[config.mk]
export PLATFORM = ihp-sg13g2
export DESIGN_NAME = counter_bus_ctrl
export DESIGN_NICKNAME = d
export VERILOG_FILES = /design/src/rtl/counter_bus_ctrl.sv
export SDC_FILE = /design/constraint.sdc
export NUM_CORES = 1
export LEC_CHECK = 0
export ABC_AREA = 1
export BUFFER_PORTS_ARGS = -buffer_cell sg13g2_buf_2
export CORE_UTILIZATION = 25
export CTS_CLUSTER_DIAMETER = 40
export DETAILED_ROUTE_END_ITERATION = 6
export GPL_TIMING_DRIVEN = 0
export SYNTH_ARGS = -nofsm -noshare
export SYNTH_HDL_FRONTEND = slang
export SYNTH_SLANG_ARGS = --single-unit
[constraint.sdc]
create_clock -name clk -period 2.6 [get_ports clk]
set_input_delay 0.52 -clock clk [delete_from_list [all_inputs] [get_ports clk]]
set_output_delay 0.52 -clock clk [all_outputs]
set_load 0.01 [all_outputs]
[src/rtl/counter_bus_ctrl.sv]
// Host-bus slave for the quadrature counter block: synchronises the AVR
// multiplexed bus, latches the address, snapshots counters and serves a register map.
module counter_bus_ctrl #(
    parameter int size    = 8,
    parameter int timeout = 255
) (
    input  logic              clk,
    input  logic              rst,
    input  logic              ale,
    input  logic              rd,
    input  logic              wr,
    input  logic [size-1:0]   ad_in,
    output logic [size-1:0]   ad_out,
    output logic              ad_oe,
    input  logic [4*size-1:0] count,
    input  logic [size-1:0]   idx_sample,
    input  logic [3:0]        idx_pulse,
    output logic [3:0]        clr,
    output logic [2:0]        dbg_state
);

    typedef enum logic [2:0] {
        IDLE  = 3'd0,
        ADDR  = 3'd1,
        ACC   = 3'd2,
        READ  = 3'd3,
        WRITE = 3'd4
    } state_t;

    localparam int TW = $clog2(timeout + 1);
    localparam logic [size-1:0] STATUS_MASK = size'(8'h8F);

    // Bus handshake: an access is ALE high (address on ad) then ALE low,
    // followed by one rd or wr low pulse; each strobe level is acted on only
    // after the two-flop synchroniser, and every level must last >= 4 clk cycles.
    logic            ale_m, ale_s, rd_m, rd_s, wr_m, wr_s;
    logic [size-1:0] ad_m, ad_s, ad_d;

    always_ff @(posedge clk or posedge rst) begin
        if (rst) begin
            ale_m <= 1'b0;
            ale_s <= 1'b0;
            rd_m  <= 1'b1;
            rd_s  <= 1'b1;
            wr_m  <= 1'b1;
            wr_s  <= 1'b1;
            ad_m  <= '0;
            ad_s  <= '0;
            ad_d  <= '0;
        end else begin
            ale_m <= ale;
            ale_s <= ale_m;
            rd_m  <= rd;
            rd_s  <= rd_m;
            wr_m  <= wr;
            wr_s  <= wr_m;
            ad_m  <= ad_in;
            ad_s  <= ad_m;
            ad_d  <= ad_s;
        end
    end

    state_t          state, state_next;
    logic [2:0]      addr;
    logic [size-1:0] shadow [4];
    logic [size-1:0] status;
    logic [TW-1:0]   tcnt;

    logic            latch_addr, snapshot, set_err, commit, read_done;
    logic [size-1:0] status_set, status_clr, ad_next;
    logic [3:0]      clr_next;

    always_comb begin
        state_next = state;
        latch_addr = 1'b0;
        snapshot   = 1'b0;
        set_err    = 1'b0;
        commit     = 1'b0;
        read_done  = 1'b0;
        case (state)
            IDLE: if (ale_s) state_next = ADDR;
            ADDR: if (!ale_s) begin
                state_next = ACC;
                latch_addr = 1'b1;
                snapshot   = (ad_s[2:0] == 3'd0);
            end
            ACC: begin
                if (ale_s)              state_next = ADDR;
                else if (!rd_s && wr_s) state_next = READ;
                else if (rd_s && !wr_s) state_next = WRITE;
                else if (!rd_s && !wr_s) set_err = 1'b1;
            end
            READ: begin
                if (tcnt == TW'(timeout)) begin
                    state_next = IDLE;
                    set_err    = 1'b1;
                end else if (rd_s) begin
                    state_next = ACC;
                    read_done  = 1'b1;
                end else if (ale_s) begin
                    state_next = IDLE;
                    set_err    = 1'b1;
                end
            end
            WRITE: begin
                if (tcnt == TW'(timeout)) begin
                    state_next = IDLE;
                    set_err    = 1'b1;
                end else if (wr_s) begin
                    state_next = ACC;
                    commit     = 1'b1;
                end else if (ale_s) begin
                    state_next = IDLE;
                    set_err    = 1'b1;
                end
            end
            default: state_next = IDLE;
        endcase
    end

    // Status is a full-width word whose unused bits are masked to zero; sets
    // are OR-ed in after clears so a same-cycle set always wins.
    always_comb begin
        status_set      = '0;
        status_set[3:0] = idx_pulse;
        status_set[7]   = set_err;
        status_clr      = '0;
        if (read_done && addr == 3'd5)   status_clr = STATUS_MASK;
        else if (commit && addr == 3'd5) status_clr = ad_d;
        clr_next = (commit && addr == 3'd6) ? ad_d[3:0] : 4'b0000;
    end

    always_comb begin
        ad_next = '0;
        case (addr)
            3'd0, 3'd1, 3'd2, 3'd3: ad_next = shadow[addr[1:0]];
            3'd4:    ad_next = idx_sample;
            3'd5:    ad_next = status;
            3'd7:    ad_next = size'(8'hA5);
            default: ad_next = '0;
        endcase
    end

    always_ff @(posedge clk or posedge rst) begin
        if (rst) begin
            state  <= IDLE;
            addr   <= 3'd0;
            status <= '0;
            ad_out <= '0;
            clr    <= 4'b0000;
            tcnt   <= '0;
            for (int i = 0; i < 4; i++) shadow[i] <= '0;
        end else begin
            state  <= state_next;
            status <= ((status & ~status_clr) | status_set) & STATUS_MASK;
            ad_out <= ad_next;
            clr    <= clr_next;
            tcnt   <= (state == READ || state == WRITE) ? tcnt + 1'b1 : '0;
            if (latch_addr) addr <= ad_s[2:0];
            if (snapshot) begin
                for (int i = 0; i < 4; i++) shadow[i] <= count[i*size +: size];
            end
        end
    end

    // Driven from the raw rd pin so the bus is released as soon as the host lets go.
    assign ad_oe     = (state == READ) & ~rd & ~rst;
    assign dbg_state = state;

endmodule

After elaboration in Yosys (flattened, before gate mapping)
Index checks and enable logic that the tools add are counted.
{ "totals": {"reg_bits": 93, "input_bits": 57, "out_inout_bits": 16, "word_cells": 97} }
{ "op_classes": {"n_addsub": 1, "order_cmp": 1, "n_eq_ne": 15, "muxes": 39, "n_bitwise": 8, "n_reduce_logical": 14} }
{ "ops": {"columns": ["cell", "count"], "rows": [
  ["2-to-1 mux 8 bit", 5],
  ["case mux 8 bit (4 select lines)", 1],
  ["2-to-1 mux 3 bit", 10],
  ["2-to-1 mux 1 bit", 19],
  ["binary-select mux 8 bit (select 2 bit)", 1],
  ["equality test 3 bit, second input constant", 5],
  ["case mux 3 bit (5 select lines)", 1],
  ["equality test 3 x 2 -> 1 bit, second input constant", 4],
  ["logical NOT 3 bit", 3],
  ["adder 8 x 1 -> 8 bit, second input constant", 1],
  ["bitwise AND 8 bit", 1],
  ["equality test 8 bit, second input constant", 1],
  ["NOT 8 bit", 1],
  ["OR 8 bit", 1],
  ["equality test 3 x 1 -> 1 bit, second input constant", 2],
  ["logical AND 1 bit", 6],
  ["2-to-1 mux 4 bit", 1],
  ["inequality test 2 bit, second input constant", 2],
  ["inequality test 4 bit, second input constant", 1],
  ["OR reduction 4 bit", 1],
  [">= comparator 3 bit, second input constant", 1],
  ["NOT 2 -> 3 bit", 1],
  ["case mux 1 bit (3 select lines)", 1],
  ["AND reduction 3 bit", 1],
  ["other kinds (4)", 7]
]} }

Longest topological paths before layout
Gate-level depths: netlist of the first run.
{ "logic_depth": {"ltp_word": 9, "ltp_mapped": 9, "mapped_depth_nobuf": 8} }

Worst setup path after synthesis of the first run
Ideal clock, no wire load.
{ "synth_timing": {"path_kind": "input to output", "startpoint": "input rst", "endpoint": "output ad_oe", "arrival_ns": 2.082, "required_ns": 2.080, "path_slack_ns": -0.002, "cell_stages": 2, "path_cell_list": "inv_1 -> and3_1"} }
{ "synth_via": {"elab_chain_len": 2} }
{ "synth_lines": {"columns": ["item", "line", "text"], "rows": [
  ["start, declared", "8", "input logic rst,"],
  ["NOT 1 bit", "167", "assign ad_oe = (state == READ) & ~rd & ~rst;"],
  ["bitwise AND 1 bit", "167", null],
  ["end, declared", "14", "output logic ad_oe,"]
]} }
No other way between the ends.

Worst setup path after layout of the first run
Ends and elaborated chain as after synthesis.

==> results of run 1 <==
[metrics by stage]
step | cell area (um2) | instances | utilization, %
4_1_cts | 7990 | 422 | 32.4
5_1_grt | 7990 | 422 | 32.4
2_1_floorplan | 6380 | 300 | -
6_report | 7990 | 422 | 32.4
3_5_place_dp | 7180 | 393 | 29.1
3_3_place_gp | 7000 | 369 | 28.4
[worst paths after layout]
kind	from	to	slack, ps	cells after the start
max	rst	ad_oe	860	6
min	ad_m[7]	ad_s[7]	190	0
max reg2reg	dbg_state[0]	shadow[19]	1160	8
min reg2reg	ad_m[7]	ad_s[7]	190	0
max in group asynchronous	rst	shadow[3]	1470	5
min in group asynchronous	rst	dbg_state[2]	580	3
[synth_stat cells]
cell	number	share of area [%]
a22oi_1	12	2.0
inv_2	1	0.11
buf_4	1	0.23
a21oi_1	18	2.6
nand4_1	4	0.68
inv_4	1	0.17
nand2b_2	4	0.91
nor2_1	18	2.0
and3_1	1	0.20
nand2b_1	16	2.3
nand2_2	2	0.34
nand3_1	13	1.8
nor2b_1	13	1.8
nor3_1	10	1.4
buf_8	3	1.1
a21o_1	2	0.40
nor3_2	4	1.0
nand2_1	24	2.7
dfrbpq_1	84	65
nand3b_1	6	1.2
buf_1	3	0.34
mux2_1	31	8.8
o21ai_1	4	0.57
nor2_2	5	0.85
inv_1	20	1.7
[kinds of logic after synthesis]
family,count (synthesis),synth area share (%)
buffers and inverters,29,3.67
muxes,31,8.82
DFF,84,64.5
and+or+nand+nor,120,17.4
AOI/OAI and AO/OA,36,5.57
[worst max-delay path, delay by kind of cell]
family	cells	cell delay (ps)
AND/OR/NAND/NOR	1	170
buffers and inverters	5	530
[routing by layer]
metal	global-route usage (%)	vias up
Metal4	0.0116	0
Metal2	11.6	1108
Metal5	0	-
Metal3	7.41	41
Metal1	-	1327
[state kept, by name (all words and copies together), names as in the netlist, 3 cells and up]
name	cells
ad_d	5
ad_m	5
ad_out	8
ad_s	5
addr	3
clr	4
dbg_state	3
shadow	32
status	5
tcnt	8
[power by group through the flow]
| stage | Sequential, mW | Combinational [mW] | Clock (mW) |
|---|---|---|---|
| after detailed placement | 2.39 | 0.798 | 0 |
| final | 2.37 | 0.797 | 1.34 |
| after floorplan | 2.37 | 0.521 | 0 |
| after global routing | 2.40 | 0.882 | 1.42 |
| after CTS | 2.38 | 0.803 | 1.37 |
| after global placement | 2.38 | 0.744 | 0 |
[final cells by class]
cell class                 instances  area, um2  share of cell area (%)
sequential                        84       4120                    51.5
buffer                             7        107                    1.34
timing repair buffer              93        800                    10.0
clock buffer                      17        749                    9.38
clock inverter                    12       65.3                   0.817
multi-input combinational        187       2030                    25.4
inverter                          22        129                    1.61
==> reports/metrics.yaml, run 1 <==
wl_per_cell_um: 29.9
fin_crit_sh_pct: 67.0
slew_viol_final: 0
wl_metal3_mm: 5.79
p_int_mw: 3.57
power.leakage_nw: 1090
crit_fanout: 8
holdWs_ps: 190
netlist_area_um2: 6380
drt-initial-drc-count: 120
antenna_found_initial: 0
cp-end-kind: "primary output"
num_tap_cells: 0
path_clk_slew_ps: 30
rows: 41
port-buffer-count: 69
fin_ws_ps: 858
vdd_drop_max_mv: 11.8
synth_warnings: 1
outcome: "finished, violations left"
vias: 2476
fill_cells: 1606
io_pins: 73
cts_buffers: 17
critical_path_class: "input pin to primary output"
comb_power_share_pct: 17.7
num_antenna_cells: 0
htreeDepth: 4
die_h_um: 195
power-per-cell-area_nw_per_um2: 565
startpoint_type: "input pin"
ys_types: 25
core_area_um2: 24700
rsz0062_at_grt: "no"
cts_tree: "done"
post_cts_resized: 0
grt_usage_pct: 4.65
crit_path_max_incr_delay_ps: 220
fin_tns_setup_ps: 0
die_w_um: 195
finalHoldViolCount: 0
synth_nets: 357
start_util_pct: 25.8
root_buffer: "buf_8"
slowest_stage: "buf_1"
period_minus_slack_ps: 1740
max-slew-margin-rel_pct: 89.0
cp.required_ps: 2080
maxCapViolations: 0
dr.pass1.iters: 4
drive_above_1_share_pct: 25.6
grt_max_degree: 17
preCtsSetupSlack_ps: 826
power_frac_clock_pct: 29.8
p_sw_share_pct: 21.0
min_path_type: "flop to flop"
tightest_slew_ps: 275
violations: "max-fanout violations"
dr_wl_metal4_um: 234
cts_buffer_depth: 2
arrival_ps: 1220
area.growth.synth_to_final_pct: 25.4
drv_fanout: 1
grt_pass1_vias: 2665
cts_setup_buffers: 0
wl_metal2_mm: 6.61
ant_nets: 0
hold_buffers: 0
layout_commonest_cell: "dfrbpq_1"
post_drt_via_cell_ratio: 5.87
yosysSeqAreaShare_pct: 64.5
fp.dieArea_um2: 37900
top_layer_used: "Metal4"
fmax_mhz: 574
avgSynthCellArea_um2: 21.3
wirelength_mm: 12.6
ys_seq_elements: 84
clkLatencyLatePin_ps: 290
switching_power_mw: 0.946
nets: 469
setup_viol: 0
clock_sinks: 84
synthCells: 300
crit_chain: "buf_2 -> inv_2 -> buf_1 -> buf_1 -> and3_1 -> buf_2"
drc: 0
place.gp.congestion: 0.488
grt_pass1_wl_mm: 19.1
p_total_mw: 4.51
place_hpwl_mm: 10.1
layout_common_cells: "84 x dfrbpq_1, 69 x buf_2, 31 x inv_1, 31 x mux2_1, 27 x buf_1"
finClkSkew_ps: 3.68
sequentialPowerShare_pct: 52.6
globalRouteOverflowTotal: 0
Note: power is estimated with default switching activity, not from simulation.
==> run 2: changes to the inputs <==
--- a/config.mk
+++ b/config.mk
@@ -5,7 +5,7 @@
 export SDC_FILE = /design/constraint.sdc
 export NUM_CORES = 1
 export LEC_CHECK = 0
-export ABC_AREA = 1
+export ABC_AREA = 0
 export BUFFER_PORTS_ARGS = -buffer_cell sg13g2_buf_2
 export CORE_UTILIZATION = 25
 export CTS_CLUSTER_DIAMETER = 40
==> constraint.sdc (replaced) <==
create_clock -name clk -period 1.83 [get_ports clk]
set_input_delay 0.366 -clock clk [delete_from_list [all_inputs] [get_ports clk]]
set_output_delay 0.366 -clock clk [all_outputs]
set_load 0.01 [all_outputs]
==> reports/metrics.yaml, run 2 <==
outcome: "finished, violations left"
violations: "max-fanout violations"
avgSynthCellArea_um2: 24.0
drv_fanout: 1
rows: 42
drive_above_1_share_pct: 24.4
placed_area_um2: 7380
final_area_um2: 8230
place_hpwl_mm: 10.2
yosysSeqAreaShare_pct: 62.7
die_h_um: 197
ant_nets: 0
fin_tns_setup_ps: 0
period_minus_slack_ps: 1580
post_cts_resized: 0
synthTopCellsByArea: "dfrbpq_1 63%, mux2_1 9.9%, mux4_1 4.6%"
maxCapViolations: 0
cp-end-kind: "primary output"
wl_per_cell_um: 31.8
synth_common_cells: "84 x dfrbpq_1, 36 x mux2_1"
num_tap_cells: 0
path_clk_slew_ps: 30
dr.pass1.iters: 4
slew_viol_final: 0
holdPathEnd: "ad_m[7]"
root_buffer: "buf_8"
r2r_start: "dbg_state[2]"
grt_pass1_vias: 2575
r2r-end: "shadow[8]"
yosysMostFrequentCell: "dfrbpq_1"
hp-start: "ad_in[7]"
layout_commonest_cell: "dfrbpq_1"
fmax_mhz: 634
registers.top_by_ff_count: "shadow"
tightest_slew_ps: 434
area.growth.synth_to_final_pct: 25.4
busiest_layer: "Metal2"
yosys.area.top_type_share_pct: 62.7
largest_reg_flops: 32
die_w_um: 197
synthCells: 274
arrival_ps: 1210
cts_buffer_depth: 2
min_path_type: "input pin to flop"
cts_buffers: 17
clkLatencyLatePin_ps: 300
synth_warnings: 1
nets: 449
wirelength_mm: 12.8
r2r_slack_ps: 260
fill_cells: 1656
clock_sinks: 84
drt-initial-drc-count: 79
cts_tree: "done"
netlist_area_um2: 6570
antenna_found_initial: 0
fin_crit_sh_pct: 86.3
drc: 0
port-buffer-count: 69
hold_depth: 1
grt_max_degree: 17
core_area_um2: 25700
start_util_pct: 25.6
ys_types: 31
power-per-cell-area_nw_per_um2: 808
vias: 2419
htreeDepth: 4
use_metal3_pct: 7.27
finClkSkew_ps: 7.06
synth_ff_type: "dfrbpq_1"
setup_viol: 0
io_pins: 73
max-slew-margin-rel_pct: 82.7
place.gp.congestion: 0.498
synth_nets: 331
rsz0062_at_grt: "no"
layout_common_cells: "84 x dfrbpq_1, 72 x buf_2, 36 x mux2_1"
crit_fanout: 8
metal4_usage_pct: 0.0798
ys_seq_elements: 84
cp.required_ps: 1460
globalRouteOverflowTotal: 0
synth_largest_area_cell: "dfrbpq_1"
worst_r2r_path_depth: 10
startpoint_type: "flop"
critical_path_class: "flop to primary output"
finalHoldViolCount: 0
power.leakage_nw: 1150
grt_usage_pct: 4.58
vdd_drop_max_mv: 9.28
post_drt_via_cell_ratio: 6.02
top_regs: "shadow (32), ad_out (8), tcnt (8)"
fp.dieArea_um2: 38800
grt_pass1_wl_mm: 19.2
metal2_usage_pct: 11.4
num_antenna_cells: 0
[run 2: stage by stage]
step                      worst slack (ps)  hold slack (ps)  utilization [%]  cells  total power, mW
after CTS                             97.8              143             31.9    398             6.71
after global placement                 169              186             28.0    343             4.68
after floorplan                        524              184                -    274             4.28
final                                  252              160             32.1    402             6.65
after detailed placement               120              184             28.7    369             4.77
after global routing                  76.3              130             32.1    402             6.94
[run 2: cell type report]
class | instances | area [um2] | share of cell area, %
Sequential cell | 84 | 4120 | 50.0
Clock buffer | 17 | 749 | 9.10
Buffer | 14 | 261 | 3.17
Timing Repair Buffer | 99 | 851 | 10.3
Multi-Input combinational cell | 163 | 2120 | 25.7
Clock inverter | 12 | 65.3 | 0.793
Inverter | 13 | 72.6 | 0.881
[run 2: critical path: stages (launching register included)]
cell      delay (ps)
dfrbpq_1         200
buf_2            100
buf_1            150
nand3b_1         220
nor3_1           130
buf_2            120
[run 2: timing repair]
action                                  4_1_cts  5_1_grt
setup buffers                                 0        4
endpoints found under the setup margin        0       16
hold buffers                                  0        0
[run 2: routing by layer]
metal   routed length [um]  vias to the layer above
Metal5                   0                        -
Metal4                 192                        0
Metal3                5700                       49
Metal2                6890                     1085
Metal1                   -                     1285
[run 2: worst max-delay path by stage]
stage | to | startpoint | slack (ps) | cells past startpoint
2_1_floorplan | ad_d[0] | rst | 520 | 1
3_3_place_gp | shadow[13] | rst | 170 | 2
3_5_place_dp | shadow[23] | dbg_state[2] | 120 | 9
4_1_cts | shadow[15] | dbg_state[2] | 100 | 9
5_1_grt | ad_oe | dbg_state[1] | 80 | 5
6_report | ad_oe | dbg_state[1] | 250 | 5
[run 2: cell families (layout without fill, tap and decap cells)]
family / count (synthesis) / in the layout / synth area share (%)
XOR/XNOR: 9 / 9 / 1.99
multiplexers: 44 / 44 / 14.6
AND/OR/NAND/NOR: 71 / 71 / 9.67
AO/OA/AOI/OAI: 39 / 39 / 6.02
buffers and inverters: 27 / 155 / 5.06
flip-flops: 84 / 84 / 62.7
[run 2: power by group]
part	internal, mW	total (mW)	switching, mW
sequential	3.20	3.39	0.184
combinational	0.725	1.34	0.617
clock	1.33	1.92	0.592
total	5.26	6.65	1.39
==> run 3: changes to the inputs <==
--- a/config.mk
+++ b/config.mk
@@ -7,10 +7,11 @@
 export LEC_CHECK = 0
 export ABC_AREA = 0
 export BUFFER_PORTS_ARGS = -buffer_cell sg13g2_buf_2
-export CORE_UTILIZATION = 25
+export CORE_UTILIZATION = 53
 export CTS_CLUSTER_DIAMETER = 40
 export DETAILED_ROUTE_END_ITERATION = 6
 export GPL_TIMING_DRIVEN = 0
+export PLACE_DENSITY = 0.79
 export SYNTH_ARGS = -nofsm -noshare
 export SYNTH_HDL_FRONTEND = slang
 export SYNTH_SLANG_ARGS = --single-unit
==> reports/metrics.yaml, run 3 (synthesized netlist as in run 2, its figures left out) <==
place.gp.congestion: 0.496
power-per-cell-area_nw_per_um2: 744
p_int_mw: 4.60
registers.top_by_ff_count: "shadow"
crit_fanout: 8
p_sw_share_pct: 21.4
htreeDepth: 4
arrival_ps: 1250
drt-initial-drc-count: 182
cts_tree: "done"
maxCapViolations: 0
start_util_pct: 54.0
root_buffer: "buf_4"
wirelength_mm: 11.2
cp.required_ps: 1460
die_w_um: 146
area.growth.synth_to_final_pct: 19.6
max-slew-margin-rel_pct: 83.3
grt_pass1_wl_mm: 17.8
cts_buffer_depth: 2
comb_power_share_pct: 22.3
path_clk_slew_ps: 30
wl_per_cell_um: 28.1
startpoint_type: "flop"
layout_common_cells: "84 x dfrbpq_1, 72 x buf_2, 36 x mux2_1"
fin_tns_setup_ps: 0
place_hpwl_mm: 8.54
post_drt_via_cell_ratio: 6.08
finalHoldViolCount: 0
cp-end-kind: "primary output"
vias: 2433
fp.dieArea_um2: 21400
grt_pass1_vias: 2632
grt_usage_pct: 7.64
nets: 447
die_h_um: 146
ant_nets: 0
dr.pass1.iters: 4
slew_viol_final: 0
switching_power_mw: 1.25
fin_util_pct: 64.6
largest_reg_flops: 32
critical_path_class: "flop to primary output"
core_area_um2: 12200
violations: "max-fanout violations"
sequentialPowerShare_pct: 58.0
finClkSkew_ps: 6.91
globalRouteOverflowTotal: 0
cts_buffers: 17
outcome: "finished, violations left"
num_tap_cells: 0
wl_metal3_mm: 4.80
drc: 0
setup_viol: 0
rsz0062_at_grt: "no"
top_regs: "shadow (32), ad_out (8), tcnt (8)"
grt_max_degree: 17
layout_commonest_cell: "dfrbpq_1"
num_antenna_cells: 0
clock_sinks: 84
period_minus_slack_ps: 1620
antenna_found_initial: 0
port-buffer-count: 69
power_frac_clock_pct: 19.8
vdd_drop_max_mv: 7.23
rows: 29
tightest_slew_ps: 420
io_pins: 73
min_path_type: "input pin to flop"
wl_metal2_mm: 6.14
fmax_mhz: 617
fin_crit_sh_pct: 88.5
drv_fanout: 1
power.leakage_nw: 326
drive_above_1_share_pct: 24.3
dr_wl_metal4_um: 286
clkLatencyLatePin_ps: 340
-- run 3: changes by cell type in the layout (fill, tap and decap cells not counted) --
cell / change
buf_16: -16
buf_8: +15
buf_1: -1
-- run 3: per-layer routing --
layer | GRT usage [%] | part of all wire, %
Metal2 | 20.0 | 55
Metal3 | 11.5 | 43
Metal4 | 0.130 | 2.5
Metal5 | 0 | 0
-- run 3: layout make-up --
class	instances	area [um2]
fillers	571	4300
flip-flops and latches	84	4120
multi-input cells	163	2120
repair buffers	97	829
clock buffers	17	392
plain buffers	14	261
inverters	13	72.6
clock inverters	12	65.3
-- run 3: worst max-delay path: stages, from the launching register on --
cell      delay, ps
dfrbpq_1        200
buf_2           100
buf_1           150
nand3b_1        220
nor3_1          130
buf_2           120
-- run 3: power by group through the flow --
| stage | clock network (mW) | logic [mW] | registers (mW) |
|---|---|---|---|
| after floorplan | 0 | 0.910 | 3.37 |
| after global routing | 1.25 | 1.44 | 3.44 |
| final | 1.16 | 1.30 | 3.39 |
| after CTS | 1.17 | 1.30 | 3.40 |
| after detailed placement | 0 | 1.29 | 3.42 |
| after global placement | 0 | 1.22 | 3.40 |
-- run 3: repair_timing --
action                                  CTS  global route
setup buffers                             0             2
endpoints found under the setup margin    0            13
hold buffers                              0             0
resized for setup                         0             0
endpoints found under the hold margin     0             0
-- run 3: per-stage QoR --
stage,instance area [um2],hold WS (ps),power (mW),cells,worst slack (ps)
after floorplan,6570,184,4.28,274,524
after global placement,7190,185,4.62,343,221
after detailed placement,7380,184,4.71,369,136
after CTS,7840,102,5.87,398,107
after global routing,7850,87.0,6.12,400,49.0
final,7850,117,5.85,400,210
-- run 3: final timing paths --
path                                   start         to  slack [ps]  cells past startpoint
max in group asynchronous                rst    ad_m[0]         670                      6
worst max-delay path            dbg_state[1]      ad_oe         210                      5
min in group asynchronous                rst    tcnt[3]         380                      3
worst min register to register       ad_m[0]    ad_s[0]         190                      0
worst min-delay path                     ale      ale_m         120                      1
worst max register to register  dbg_state[2]  shadow[2]         240                      9
